File: src/rtl/mul_hilo_ctrl.sv
// rtl/mul_hilo_ctrl.sv - EXE-stage multiply/HI-LO controller for a 2-stage pipelined multiplier
module mul_hilo_ctrl #(
  parameter int MUL_LAT = 2
) (
  input  logic        clk,
  input  logic        rst,
  input  logic        in_valid,
  output logic        in_ready,
  input  logic [2:0]  in_op,
  input  logic [31:0] in_a,
  input  logic [31:0] in_b,
  input  logic        flush,
  output logic [32:0] mul_a,
  output logic [32:0] mul_b,
  input  logic [65:0] mul_p,
  output logic        out_valid,
  input  logic        out_ready,
  output logic [31:0] out_result,
  input  logic        hi_we,
  input  logic        lo_we,
  input  logic [31:0] hilo_wdata,
  output logic [31:0] hi,
  output logic [31:0] lo
);

  localparam int CW = (MUL_LAT > 1) ? $clog2(MUL_LAT) : 1;

  typedef enum logic [2:0] {S_IDLE, S_MUL, S_CAP, S_ACC, S_DONE} state_t;

  state_t         state_q, state_d;
  logic [2:0]     op_q, op_d;
  logic [CW-1:0]  cnt_q, cnt_d;
  logic [32:0]    mul_a_q, mul_a_d, mul_b_q, mul_b_d;
  logic [63:0]    prod_q, prod_d;
  logic [31:0]    hi_q, hi_d, lo_q, lo_d, res_q, res_d;
  logic [63:0]    hilo_new;
  logic           hilo_wr;
  logic           accept;
  logic           in_signed, op_acc, op_sub;
  logic [1:0]     unused_p;

  assign unused_p  = mul_p[65:64];
  assign accept    = in_valid && in_ready && !flush;
  assign in_signed = (in_op == 3'd0) || (in_op == 3'd2) || (in_op == 3'd3) || (in_op == 3'd5);
  assign op_acc    = (op_q >= 3'd3) && (op_q <= 3'd6);
  assign op_sub    = (op_q == 3'd5) || (op_q == 3'd6);

  always_ff @(posedge clk) begin
    if (rst) state_q <= S_IDLE;
    else     state_q <= state_d;
  end

  always_comb begin
    state_d = state_q;
    if (flush) begin
      state_d = S_IDLE;
    end else begin
      case (state_q)
        S_IDLE:  if (accept) state_d = S_MUL;
        S_MUL:   if (cnt_q == '0) state_d = S_CAP;
        S_CAP:   state_d = op_acc ? S_ACC : S_DONE;
        S_ACC:   state_d = S_DONE;
        S_DONE:  if (out_ready) state_d = S_IDLE;
        default: state_d = S_IDLE;
      endcase
    end
  end

  always_comb begin
    in_ready  = (state_q == S_IDLE) && !rst;
    out_valid = (state_q == S_DONE);
  end

  always_comb begin
    op_d     = op_q;
    cnt_d    = cnt_q;
    mul_a_d  = mul_a_q;
    mul_b_d  = mul_b_q;
    prod_d   = prod_q;
    hi_d     = hi_q;
    lo_d     = lo_q;
    res_d    = res_q;
    hilo_new = '0;
    hilo_wr  = 1'b0;

    if (accept) begin
      op_d    = in_op;
      cnt_d   = CW'(MUL_LAT - 1);
      mul_a_d = {in_signed & in_a[31], in_a};
      mul_b_d = {in_signed & in_b[31], in_b};
    end else if (state_q == S_MUL && cnt_q != '0) begin
      cnt_d = cnt_q - CW'(1);
    end

    // A flush kills any HI/LO or result update scheduled for this edge.
    if (!flush) begin
      if (state_q == S_CAP) begin
        case (op_q)
          3'd0, 3'd1: begin
            hilo_new = mul_p[63:0];
            hilo_wr  = 1'b1;
          end
          3'd2:    res_d  = mul_p[31:0];
          3'd7:    res_d  = '0;
          default: prod_d = mul_p[63:0];
        endcase
      end else if (state_q == S_ACC) begin
        hilo_new = op_sub ? ({hi_q, lo_q} - prod_q) : ({hi_q, lo_q} + prod_q);
        hilo_wr  = 1'b1;
      end
    end

    // The multiply write takes precedence over a coincident MTHI/MTLO.
    if (hilo_wr) begin
      hi_d  = hilo_new[63:32];
      lo_d  = hilo_new[31:0];
      res_d = hilo_new[31:0];
    end else begin
      if (hi_we) hi_d = hilo_wdata;
      if (lo_we) lo_d = hilo_wdata;
    end
  end

  always_ff @(posedge clk) begin
    if (rst) begin
      op_q    <= '0;
      cnt_q   <= '0;
      mul_a_q <= '0;
      mul_b_q <= '0;
      prod_q  <= '0;
      hi_q    <= '0;
      lo_q    <= '0;
      res_q   <= '0;
    end else begin
      op_q    <= op_d;
      cnt_q   <= cnt_d;
      mul_a_q <= mul_a_d;
      mul_b_q <= mul_b_d;
      prod_q  <= prod_d;
      hi_q    <= hi_d;
      lo_q    <= lo_d;
      res_q   <= res_d;
    end
  end

  assign mul_a      = mul_a_q;
  assign mul_b      = mul_b_q;
  assign hi         = hi_q;
  assign lo         = lo_q;
  assign out_result = res_q;

endmodule

File: config.mk
export PLATFORM = asap7
export DESIGN_NAME = mul_hilo_ctrl
export DESIGN_NICKNAME = d
export VERILOG_FILES = /design/src/rtl/mul_hilo_ctrl.sv
export SDC_FILE = /design/constraint.sdc
export NUM_CORES = 1
export LEC_CHECK = 0
export ABC_AREA = 1
export BUFFER_PORTS_ARGS = -buffer_cell BUFx4_ASAP7_75t_R
export CORE_ASPECT_RATIO = 0.6
export CORE_MARGIN = 2.5
export CORE_UTILIZATION = 30
export CORNER = TC
export CTS_BUF_LIST = BUFx16f_ASAP7_75t_R
export DETAILED_ROUTE_END_ITERATION = 7
export GPL_ROUTABILITY_DRIVEN = 0
export GPL_TIMING_DRIVEN = 1
export REMOVE_ABC_BUFFERS = 1
export SLEW_MARGIN = 30
export SYNTH_ARGS = -nofsm -noshare
export SYNTH_HDL_FRONTEND = slang
export SYNTH_SLANG_ARGS = --single-unit
File: constraint.sdc
# times in ps, capacitances in fF
create_clock -name clk -period 650 [get_ports clk]
set_input_delay 32.5 -clock clk [delete_from_list [all_inputs] [get_ports clk]]
set_output_delay 32.5 -clock clk [all_outputs]
set_load 2 [all_outputs]
File: asap7_excerpts/config.mk
# Excerpt of asap7/config.mk
# A value set with ?= is a default, which the design's own settings replace.
export DONT_USE_CELLS          = *x1p*_ASAP7* *xp*_ASAP7*
export DONT_USE_CELLS          += SDF* ICG*
export IO_PLACER_H             ?= M4
export IO_PLACER_V             ?= M5
export PLACE_DENSITY ?= 0.60
export MIN_ROUTING_LAYER       ?= M2
export MIN_CLK_ROUTING_LAYER   ?= M4
export MAX_ROUTING_LAYER       ?= M7
File: asap7_excerpts/tech.lef
# Excerpt of asap7/lef/asap7_tech_1x_201209.lef
LAYER M2
  TYPE ROUTING ;
  DIRECTION HORIZONTAL ;
  WIDTH 0.018 ;
  PITCH 0.045 0.036 ;
END M2
LAYER M3
  TYPE ROUTING ;
  DIRECTION VERTICAL ;
  PITCH 0.036 ;
  WIDTH 0.018 ;
END M3
LAYER M4
  TYPE ROUTING ;
  DIRECTION HORIZONTAL ;
  PITCH 0.048 ;
  WIDTH 0.024 ;
END M4
LAYER M5
  TYPE ROUTING ;
  DIRECTION VERTICAL ;
  PITCH 0.048 ;
  WIDTH 0.024 ;
END M5
LAYER M6
  TYPE ROUTING ;
  DIRECTION HORIZONTAL ;
  PITCH 0.064 ;
  WIDTH 0.032 ;
END M6
LAYER M7
  TYPE ROUTING ;
  DIRECTION VERTICAL ;
  PITCH 0.064 ;
  WIDTH 0.032 ;
  TYPE ROUTING ;
  DIRECTION VERTICAL ;
END M7
# Excerpt of asap7/lef/asap7sc7p5t_28_R_1x_220121a.lef
SITE asap7sc7p5t
  CLASS CORE ;
  SIZE 0.054 BY 0.270 ;
END asap7sc7p5t
File: asap7_excerpts/setRC.tcl
# Excerpt of asap7/setRC.tcl
# kohm/um and fF/um, for estimates until the routed wires are extracted.
set_layer_rc -layer M2 -resistance 4.62311E-02 -capacitance 1.84542E-01
set_layer_rc -layer M3 -resistance 3.63251E-02 -capacitance 1.53955E-01
set_layer_rc -layer M4 -resistance 2.03083E-02 -capacitance 1.89434E-01
set_layer_rc -layer M5 -resistance 1.93005E-02 -capacitance 1.71593E-01
set_layer_rc -layer M6 -resistance 1.18619E-02 -capacitance 1.76146E-01
set_layer_rc -layer M7 -resistance 1.25311E-02 -capacitance 1.47030E-01
set_wire_rc -signal -resistance 3.23151E-02 -capacitance 1.73323E-01
set_wire_rc -clock -resistance 5.13971E-02 -capacitance 1.44549E-01
File: asap7_excerpts/cells.lib
/* An excerpt, not the whole library; the values are those that the flow read. It holds, for a
   selection of cell families, the type with the most total area after synthesis (run 1). It also
   covers part of the worst setup path after synthesis (run 1). Delay tables are given for some arcs
   of that path, cut to the rows and columns near its slews and loads. Where several tables fit an
   arc's edges, the slowest sets its delay; tables that set no delay on this path are left out. The
   other tables are samples, cut to their first index points. Units and nominal conditions, the same
   in each file, are given once. Other cells, attributes and tables are omitted. */
/* asap7/lib/NLDM/asap7sc7p5t_AO_RVT_TT_nldm_211120.lib.gz */
library (asap7sc7p5t_AO_RVT_TT_nldm_211120) {
  delay_model : table_lookup;
  capacitive_load_unit (1,ff);
  leakage_power_unit : "1pW";
  time_unit : "1ps";
  voltage_unit : "1V";
  nom_temperature : 25;
  nom_voltage : 0.7;
  operating_conditions (PVT_0P7V_25C) {
    process : 1;
    temperature : 25;
    voltage : 0.7;
  }
  cell (AOI21x1_ASAP7_75t_R) {
    area : 0.11664;
    leakage_power () {
      value : 126.959;
    }
    pin (Y) {
      direction : output;
      function : "(!A1 * !B) + (!A2 * !B)";
    }
    pin (A1) {
      direction : input;
      capacitance : 1.11252;
    }
    pin (A2) {
      direction : input;
      capacitance : 0.963289;
    }
    pin (B) {
      direction : input;
      capacitance : 1.13437;
    }
  }
}
/* asap7/lib/NLDM/asap7sc7p5t_INVBUF_RVT_TT_nldm_220122.lib.gz */
library (asap7sc7p5t_INVBUF_RVT_TT_nldm_211120) {
  lu_table_template (delay_template_7x7_x1) {
    variable_1 : input_net_transition;
    variable_2 : total_output_net_capacitance;
  }
  cell (BUFx4f_ASAP7_75t_R) {
    area : 0.11664;
    pin (Y) {
      direction : output;
      function : "A";
      timing () {
        related_pin : "A";
        timing_sense : positive_unate;
        timing_type : combinational;
        cell_rise (delay_template_7x7_x1) {
          index_1 ("20, 40");
          index_2 ("5.76, 11.52");
          values ( \
            "24.7324, 30.7449", \
            "29.9432, 36.0322" \
          );
        }
      }
    }
    pin (A) {
      direction : input;
      capacitance : 1.00419;
    }
  }
  cell (INVx1_ASAP7_75t_R) {
    area : 0.04374;
    pin (Y) {
      direction : output;
      function : "!A";
      timing () {
        related_pin : "A";
        timing_sense : negative_unate;
        timing_type : combinational;
        cell_rise (delay_template_7x7_x1) {
          index_1 ("20, 40");
          index_2 ("0.72, 1.44, 2.88");
          values ( \
            "11.5932, 15.2686, 21.1646", \
            "15.6899, 20.6986, 28.2361" \
          );
        }
      }
    }
    pin (A) {
      direction : input;
      capacitance : 0.619928;
    }
  }
}
/* asap7/lib/NLDM/asap7sc7p5t_SEQ_RVT_TT_nldm_220123.lib */
library (asap7sc7p5t_SEQ_RVT_TT_nldm_220123) {
  power_lut_template (passive_power_template_7x1) {
    variable_1 : input_transition_time;
  }
  cell (DFFHQNx1_ASAP7_75t_R) {
    area : 0.2916;
    leakage_power () {
      value : 229.737;
    }
    pin (QN) {
      direction : output;
      function : "IQN";
    }
    pin (CLK) {
      direction : input;
      capacitance : 0.474736;
      internal_power () {
        when : "(!D * !QN)";
        fall_power (passive_power_template_7x1) {
          index_1 ("5, 10, 20");
          values ( \
            "0.573837, 0.570405, 0.564506" \
          );
        }
      }
    }
    pin (D) {
      direction : input;
      capacitance : 0.558822;
    }
    ff (IQN,IQNN) {
      clocked_on : "CLK";
      next_state : "!D";
    }
  }
}
/* asap7/lib/NLDM/asap7sc7p5t_SIMPLE_RVT_TT_nldm_211120.lib.gz */
library (asap7sc7p5t_SIMPLE_RVT_TT_nldm_211120) {
  lu_table_template (delay_template_7x7_x1) {
    variable_1 : input_net_transition;
    variable_2 : total_output_net_capacitance;
  }
  cell (NAND2x1_ASAP7_75t_R) {
    area : 0.08748;
    leakage_power () {
      value : 91.2355;
    }
    pin (Y) {
      direction : output;
      function : "(!A) + (!B)";
      timing () {
        related_pin : "B";
        timing_sense : negative_unate;
        timing_type : combinational;
        cell_fall (delay_template_7x7_x1) {
          index_1 ("10, 20, 40");
          index_2 ("0.72, 1.44, 2.88");
          values ( \
            "8.14373, 10.2745, 14.4145", \
            "10.2158, 13.1088, 17.7457", \
            "12.9037, 16.8992, 23.1671" \
          );
        }
      }
    }
    pin (A) {
      direction : input;
      capacitance : 0.990183;
    }
    pin (B) {
      direction : input;
      capacitance : 0.990331;
    }
  }
  cell (NOR2x1_ASAP7_75t_R) {
    area : 0.08748;
    leakage_power () {
      value : 82.0628;
    }
    pin (Y) {
      direction : output;
      function : "(!A * !B)";
      timing () {
        related_pin : "B";
        timing_sense : negative_unate;
        timing_type : combinational;
        cell_rise (delay_template_7x7_x1) {
          index_1 ("10, 20, 40");
          index_2 ("0.72, 1.44");
          values ( \
            "9.71345, 12.7294", \
            "12.2779, 15.8252", \
            "15.6756, 20.4139" \
          );
        }
      }
    }
    pin (A) {
      direction : input;
      capacitance : 1.00136;
    }
    pin (B) {
      direction : input;
      capacitance : 1.01718;
    }
  }
  cell (XOR2x2_ASAP7_75t_R) {
    area : 0.16038;
    pin (Y) {
      direction : output;
      function : "(A * !B) + (!A * B)";
      timing () {
        related_pin : "A";
        timing_sense : positive_unate;
        timing_type : combinational;
        when : "!B";
        cell_fall (delay_template_7x7_x1) {
          index_1 ("10, 20");
          index_2 ("1.44, 2.88");
          values ( \
            "27.5639, 31.1877", \
            "30.7629, 34.3756" \
          );
        }
      }
    }
    pin (A) {
      direction : input;
      capacitance : 0.920837;
    }
    pin (B) {
      direction : input;
      capacitance : 0.972031;
    }
  }
}
### Cells and area after synthesis (run 1), for the excerpt's cell types

Cells by type
* DFFHQNx1: count 233, total area 67.943 µm²
* NAND2x1: count 479, total area 41.903 µm²
* AOI21x1: count 320, total area 37.325 µm²
* NOR2x1: count 365, total area 31.930 µm²
* INVx1: count 488, total area 21.345 µm²
* XOR2x2: count 77, total area 12.349 µm²
* BUFx4f: count 1, total area 0.117 µm²
* types not in the excerpt (30): count 1220, total area 134.996 µm²
* all cells: count 3183, total area 347.908 µm²

### Cell delays on the worst setup path before layout (run 1)

Ideal clock, no wire load.

* path kind: flip-flop to flip-flop
* clock arrival at the launching flip-flop: 0.0 ps

Arcs
* DFFHQNx1: arc CLK -> QN, transitions rise -> fall, input slew 0.0 ps, load capacitance 2.15 fF, cell delay 53.0 ps, output arrival 53.0 ps
* INVx2: arc A -> Y, transitions fall -> rise, input slew 29.9 ps, load capacitance 3.16 fF, cell delay 18.1 ps, output arrival 71.1 ps
* NAND2x2: arc B -> Y, transitions rise -> fall, input slew 21.1 ps, load capacitance 5.14 fF, cell delay 17.2 ps, output arrival 88.3 ps
* NAND2x2: arc A -> Y, transitions fall -> rise, input slew 21.7 ps, load capacitance 4.61 fF, cell delay 22.8 ps, output arrival 111.1 ps
* BUFx4f: arc A -> Y, transitions rise -> rise, input slew 29.2 ps, load capacitance 10.66 fF, cell delay 32.3 ps, output arrival 143.4 ps
* BUFx3: arc A -> Y, transitions rise -> rise, input slew 27.6 ps, load capacitance 9.06 fF, cell delay 33.5 ps, output arrival 176.8 ps
* NAND2x1: arc B -> Y, transitions rise -> fall, input slew 30.7 ps, load capacitance 0.92 fF, cell delay 12.6 ps, output arrival 189.5 ps
* XOR2x2: arc A -> Y, transitions fall -> rise, input slew 14.5 ps, load capacitance 1.58 fF, cell delay 35.6 ps, output arrival 225.1 ps
* INVx1: arc A -> Y, transitions rise -> fall, input slew 14.0 ps, load capacitance 2.00 fF, cell delay 13.3 ps, output arrival 238.4 ps
* FAx1: arc B -> CON, transitions fall -> rise, input slew 16.5 ps, load capacitance 2.48 fF, cell delay 38.2 ps, output arrival 276.6 ps
* NOR3x1: arc B -> Y, transitions rise -> fall, input slew 63.8 ps, load capacitance 1.73 fF, cell delay 30.3 ps, output arrival 306.8 ps
* AOI21x1: arc A1 -> Y, transitions fall -> rise, input slew 30.3 ps, load capacitance 2.81 fF, cell delay 24.4 ps, output arrival 331.3 ps
* NOR2x1: arc B -> Y, transitions rise -> fall, input slew 32.2 ps, load capacitance 0.95 fF, cell delay 15.1 ps, output arrival 346.4 ps
* OAI21x1: arc A2 -> Y, transitions fall -> rise, input slew 16.2 ps, load capacitance 1.79 fF, cell delay 17.6 ps, output arrival 363.9 ps
* OAI21x1: arc A2 -> Y, transitions rise -> fall, input slew 24.2 ps, load capacitance 4.00 fF, cell delay 22.0 ps, output arrival 385.9 ps
* AOI21x1: arc A2 -> Y, transitions fall -> rise, input slew 31.1 ps, load capacitance 3.51 fF, cell delay 28.1 ps, output arrival 414.0 ps
* OAI21x1: arc A2 -> Y, transitions rise -> fall, input slew 39.3 ps, load capacitance 3.12 fF, cell delay 22.6 ps, output arrival 436.5 ps
* INVx1: arc A -> Y, transitions fall -> rise, input slew 28.3 ps, load capacitance 0.95 fF, cell delay 14.7 ps, output arrival 451.2 ps
* OAI21x1: arc A2 -> Y, transitions rise -> fall, input slew 16.4 ps, load capacitance 0.92 fF, cell delay 11.0 ps, output arrival 462.2 ps
* XOR2x2: arc A -> Y, transitions fall -> fall, input slew 16.0 ps, load capacitance 1.01 fF, cell delay 28.4 ps, output arrival 490.7 ps
* NOR2x1: arc B -> Y, transitions fall -> rise, input slew 10.6 ps, load capacitance 0.95 fF, cell delay 10.8 ps, output arrival 501.5 ps
* OAI21x1: arc A2 -> Y, transitions rise -> fall, input slew 16.0 ps, load capacitance 0.96 fF, cell delay 11.1 ps, output arrival 512.6 ps
* AOI21x1: arc A2 -> Y, transitions fall -> rise, input slew 20.4 ps, load capacitance 0.56 fF, cell delay 13.4 ps, output arrival 526.0 ps

* data arrival time: 526.0 ps
* data required time: 628.5 ps
* slack: 102.5 ps

==> run metrics, run 1 <==
status completed; Die Area roughly 1500 um2; Worst EP arrival 695 ps; post-synthesis sequential area ratio between 15 and 20%; # nets final 3823; Comb pwr share 38.5%; post-DP HPWL 10810 um; switching share of power around two fifths; Core Area roughly 1100 um2; largest net degree at the start of global routing 80; share of the synthesized area in the top cell type between 15 and 20%; Starting Density 30.57%; Max-slew headroom ~29%; Pleak about 400 nW; standard-cell rows 96; Cell variety after synth 37; area leader, netlist DFFHQNx1; vias in the first global route ~26000; Fill cells 5609; dominant cells by area after synthesis DFFHQNx1, NAND2x1, AOI21x1, NOR2x1, OAI21x1; drt total wl 13090 um; IO buf count between 300 and 400; post-route ant nets 0; Hold Crit Class input pin to flop; Vias 30410; synthesized cell area 347.9 um2; share of cells above drive strength 1 a little under a third; worst-path cell chain INVx2, NAND2x2, NAND2x2, BUFx6f, BUFx6f, OAI21x1, XOR2x2, XOR2x2, INVx1, NOR2x1, INVx1, NOR2x1, NAND2x1, INVx1, OAI21x1, AOI21x1, AOI21x1, AND2x2, NOR2x1, OAI21x1, AOI21x1; final worst-path cycle share ~98%; MaxCap Viol Count 0; final hold violations 0; global-route wire length before repair between 15000 and 20000 um; most frequent cells in the layout INVx1, NAND2x1, NOR2x1, BUFx4, AOI21x1; DR iter-0 viols 445; VDD IR max 2.068 mV; clock tree root buffer cell BUFx16f; CP max stage cell DFFHQNx1; final setup margin 14.40 ps; clock tree buffer depth 3; num ports 336; Worst-Margin Slew 228.0 ps; Startpoint Class flop; hold slack 6.257 ps; Num Clock Sinks around 230; sequential share of power approximately 33%; Yosys reg bits 233; TritonCTS clock tree built; first drt pass iteration count 6; CP Max Fanout 23; routed len/inst around 3.4 um; CP Capture Type flop; Clock Power Share 29.1%; final cell count without fillers roughly 3900; Die W 48.96 um; fmax 1573 MHz; Die H 31.38 um; Worst Path Required approximately 700 ps; clk_skew 9.855 ps; Synth Warn # 1; cells after synthesis around 3200; RSZ-0062 raised after global routing no; Placed Cells between 3000 and 4000; Tot GR Track Use around a tenth; Remaining DRCs 0; diode count 0; Overflow after GRT 0; clock-pin slew on the worst setup and hold paths 20 ps; layout overhead on the synthesized area 17.38%; crit path kind flop to flop; max-slew violation count 0; Avg Inst Size Synth around 0.11 um2; # setup viols final 0; CP Buf/Inv Count 6; clock latency on the worst-skew pair 81 ps; commonest non-fill, non-tap cell in the layout INVx1; vias per cell 7.796; Int Pwr approximately 0.00084 W; slowest stage delay, CP 61 ps; DP Worst Slack about 38 ps; Finished Core Util between 30 and 40%; CTS Buf Count 16; CTS H-tree lvls 1; min Tclk post-route 635.6 ps; CP top delay family compound AO/OA/AOI/OAI gates; NetSw 0.0005372 W; P per Cell Area 3382 nW/um2
==> sequential cells by signal, summed over array words and instances, names as in the netlist <==
| register | cells |
|---|---|
| hi | 32 |
| out_result | 32 |
| op_q | 3 |
| cnt_q | 1 |
| prod_q | 64 |
| mul_a | 33 |
| lo | 32 |
| mul_b | 33 |
| state_q | 3 |
==> kinds of logic after synthesis <==
| family | share of synthesized area, % |
|---|---|
| AOI/OAI and AO/OA | 31.94 |
| xor gates and xnor gates | 3.981 |
| adders and majority gates | 0.2095 |
| buffers and inverters | 9.299 |
| DFF | 19.53 |
| and+or+nand+nor | 35.04 |
==> Yosys cell counts <==
cell and number:
AOI221x1 22, XOR2x1 4, OA21x2 200, MAJx2 4, OAI22x1 2, NOR2x2 36
NOR3x1 44, BUFx4f 1, NAND3x2 1, AO21x1 74, AO32x1 5, AND4x1 5
XNOR2x2 5, AOI21x1 320, NOR2x1 365, OR2x2 4, INVx1 488, AND2x2 76
OAI21x1 269, NAND3x1 59, DFFHQNx1 233, AND3x1 54, BUFx4 1, BUFx3 6
AO31x2 1, OR3x1 71, OA211x2 66, INVx2 21, AND2x4 1, BUFx2 118
NOR3x2 1, FAx1 1, NAND2x1 479, AO22x1 17, XOR2x2 77, BUFx6f 3
NAND2x2 49
==> stage by stage <==
step                setup TNS [ps]  cell area [um2]   power, W
finish                           0            408.4   0.001381
detailed placement               0            384.4  0.0009686
floorplan                   -45854            338.1  0.0008385
global route                     0            408.4   0.001417
CTS                              0            405.3   0.001377
global placement                 0            384.4  0.0009671
==> per-layer routing <==
| metal | wire length, um | share of wire [%] | vias to the layer above | track usage [%] |
|---|---|---|---|---|
| M7 | 0 | 0 | - | 0 |
| M6 | 17 | 0.13 | 0 | 0 |
| M4 | 2471 | 19 | 326 | 7.813 |
| M1 | - | - | 11210 | - |
| M2 | 5241 | 40 | 16550 | 23.68 |
| M3 | 4803 | 37 | 2325 | 14.97 |
| M5 | 555 | 4.2 | 12 | 2.477 |
==> power by group through the flow <==
stage / registers, W / clock network [W] / logic (W)
2_1_floorplan: 0.000462 / 0 / 0.000376
3_3_place_gp: 0.000464 / 0 / 0.000503
3_5_place_dp: 0.000464 / 0 / 0.000505
4_1_cts: 0.000449 / 0.000402 / 0.000526
5_1_grt: 0.000448 / 0.000416 / 0.000553
6_report: 0.000448 / 0.000401 / 0.000532
==> path summary, 6_finish.rpt <==
kind	startpoint	to	slack (ps)	cells after the start
min	mul_p[50]	hi[18]	6	5
min reg2reg	out_result[19]	out_result[19]	62	1
max	op_q[1]	hi[19]	14	21
max reg2reg	op_q[1]	hi[19]	14	21
==> area by class of cell <==
type                    count  area, um2  area share, %
inverters                 509      22.69          5.555
clock inverters            10      1.939         0.4748
flip-flops and latches    233      67.94          16.64
well taps                 241      7.028          1.721
multi-input cells        2312      247.9          60.69
repair buffers            578      55.14          13.50
clock buffers              18      5.774          1.414
==> worst min-delay path: cells and delay by family <==
family	cells	cell delay [ps]
AO/OA/AOI/OAI	2	17
buffers and inverters	1	23
AND/OR/NAND/NOR	2	24
==> what timing repair did <==
action / 4_1_cts / 5_1_grt
hold buffers: 181 / 0
endpoints found under the setup margin: 0 / 2
setup buffers: 0 / 10
endpoints found under the hold margin: 114 / 0
gates resized for setup: 0 / 5
Power figures use the tool's default switching activity.
==> inputs of run 2 (changes only) <==
- GPL_TIMING_DRIVEN: 1 -> default
- clock period: 650 -> 560 ps (I/O delays scaled with it)
==> run 2 against run 1 <==
The flow now finishes with violations (setup timing). Sequential share of layout area is 1.7 points lower. Sequential power grew 16%. Hold slack better by 2.6 ps. Cell area increased by 12%. Final cell count increased by 12%. Power rose by 23%. Critical path type unchanged. Count of clock-buffer cells in the layout stayed put. Wire length increased by 5.2%. Maximum frequency grew 13%. Highest routed layer unchanged. Clock power increased by 13%.
==> run metrics, run 2 (same netlist as run 1, synthesis figures left out) <==
CP max stage cell DFFHQNx1; Die W 48.96 um; CP Buf/Inv Count 6; vias per cell about 7.5; # nets final approximately 4300; placed instance area about 420 um2; clk_skew 8.928 ps; CP Capture Type flop; CP Max Fanout 6; IO buf count approximately 330; clock tree root buffer cell BUFx16f; Die Area 1536 um2; MaxCap Viol Count 0; fmax 1779 MHz; largest net degree at the start of global routing 68; final instance area approximately 460 um2; P per Cell Area 3740 nW/um2; Worst Path Required 627 ps; flop2flop setup slack -2 ps; Largest register FFs 64; layout overhead on the synthesized area 31.05%; R2R Path Start op_q[0]; hold slack 8.872 ps; Worst-Margin Slew 221.9 ps; final setup margin -2.126 ps; cells on worst reg2reg path 22; largest register by flop count prod_q; max-slew violation count 0; most frequent cells in the layout INVx1, BUFx3, NAND2x1, BUFx4, NOR2x1; Die H about 31 um; Pleak 490.4 nW; post-route ant nets 0; Core Area 1138 um2; Max-slew headroom between 30% and 40%; Startpoint Class flop; clock-pin slew on the worst setup and hold paths between 15 and 20 ps; Setup crit start op_q[0]; clock latency on the worst-skew pair 79 ps; Worst EP arrival 629 ps; drt total wl 13770 um; final cell count without fillers 4375; VDD IR max 2.427 mV; clock tree buffer depth 3; DR iter-0 viols between 400 and 500; multi-input gate area in the final layout 253.1 um2; Overflow after GRT 0; Remaining DRCs 0; Num Clock Sinks 233; CP top delay family simple AND/OR/NAND/NOR gates; final hold violations 0; share of cells above drive strength 1 42.26%; min Tclk post-route 562.1 ps; routed len/inst about 3.1 um; post-DP HPWL 11350 um; final worst-path cycle share 100.4%; commonest non-fill, non-tap cell in the layout INVx1; # setup viols final 3; status finished with violations; failing checks setup timing; TritonCTS clock tree built; Crit path top cell by count NAND2x1; r2r endpoint lo[29]; num ports 336; Min-Delay Startpoint mul_p[40]; first drt pass iteration count 3; WHS Endpoint hi[8]; Min-Delay Path Depth 4; Tot GR Track Use between 10% and 20%; Fill cells between 5000 and 6000; worst-path cell chain INVx2, NAND2x2, NAND2x2, BUFx3, BUFx3, OAI21x1, BUFx6f, BUFx3, NAND2x1, AOI21x1, NOR2x1, NAND2x1, INVx1, NAND2x1, NOR2x1, AOI21x1, OAI21x1, XOR2x2, NOR2x1, AO21x1, NAND2x1, AOI21x1; Starting Density 30.57%; Vias about 33000; CTS H-tree lvls 1; crit path kind flop to flop; Hold Crit Class input pin to flop; RSZ-0062 raised after global routing yes; vias in the first global route 27780; CTS Buf Count 16; diode count 0; global-route wire length before repair 18720 um; slowest stage delay, CP 61 ps; standard-cell rows 96; FF/Latch Area between 60 and 70 um2; Placed Cells 4077
==> run 2: cell types whose count changed in the layout (fill, tap and decap cells not counted), moves of 6 or more <==
| cell | before | now |
|---|---|---|
| DFFHQNx2 | 0 | 6 |
| NAND2x1 | 475 | 431 |
| INVx1 | 482 | 462 |
| BUFx6f | 14 | 55 |
| NOR2x2 | 36 | 73 |
| INVx2 | 27 | 46 |
| BUFx2 | 181 | 203 |
| DFFHQNx1 | 233 | 227 |
| NOR2x1 | 365 | 328 |
| BUFx3 | 42 | 456 |
| NAND2x2 | 53 | 97 |
==> run 2: per-layer routing <==
metal | vias to the layer above | wire [um] | track usage, %
M1 | 12150 | - | -
M5 | 16 | 457 | 2.045
M2 | 17690 | 5454 | 25.44
M3 | 2470 | 5223 | 16.12
M7 | - | 0 | 0
M6 | 0 | 53 | 0.2678
M4 | 307 | 2576 | 7.337
==> run 2: how the worst max path moves through the flow <==
| stage | slack [ps] | cells past startpoint | endpoint |
|---|---|---|---|
| 4_1_cts | 0.2 | 23 | hi[29] |
| 6_report | -2 | 22 | lo[29] |
| 5_1_grt | -15 | 20 | lo[28] |
| 2_1_floorplan | -614 | 8 | out_result[16] |
| 3_3_place_gp | 4 | 24 | hi[7] |
| 3_5_place_dp | -0.3 | 22 | hi[31] |
==> run 2: repair_timing <==
item	in CTS	in global routing
setup buffers	5	63
gates cloned	0	1
hold buffers	203	0
hold endpoints to repair	138	0
pin swaps	11	135
endpoints found under the setup margin	10	49
resized for setup	5	125
==> run 2: stage by stage <==
stage / utilization [%] / setup WS, ps / TNS [ps] / power (W)
finish: 40.07 / -2.126 / -4.400 / 0.001705
global route: 40.07 / -15.16 / -310.8 / 0.001749
CTS: 39.00 / 0.1829 / 0 / 0.001677
detailed placement: 37.02 / -0.3298 / -0.3298 / 0.001210
global placement: 37.02 / 4.427 / 0 / 0.001208
floorplan: - / -614.0 / -57660 / 0.0009732
==> run 2: tightest hold or removal path, stage by stage <==
cell,delay [ps]
BUFx4,24
AND2x2,22
OAI21x1,12
AOI21x1,10
==> run 2: cell type report <==
type / instances / share of cell area, %
clock buffers: 18 / 1.266
clock inverters: 9 / 0.2910
inverters: 509 / 5.053
multi-input cells: 2312 / 55.51
flip-flops and latches: 233 / 14.92
well taps: 241 / 1.541
repair buffers: 1053 / 21.41
==> run 2: where the power goes <==
part           internal [W]  switching [W]  leakage, nW
clock              0.000232       0.000223         10.4
sequential         0.000510      0.0000102         52.0
combinational      0.000315       0.000414          428
total               0.00106       0.000647          490
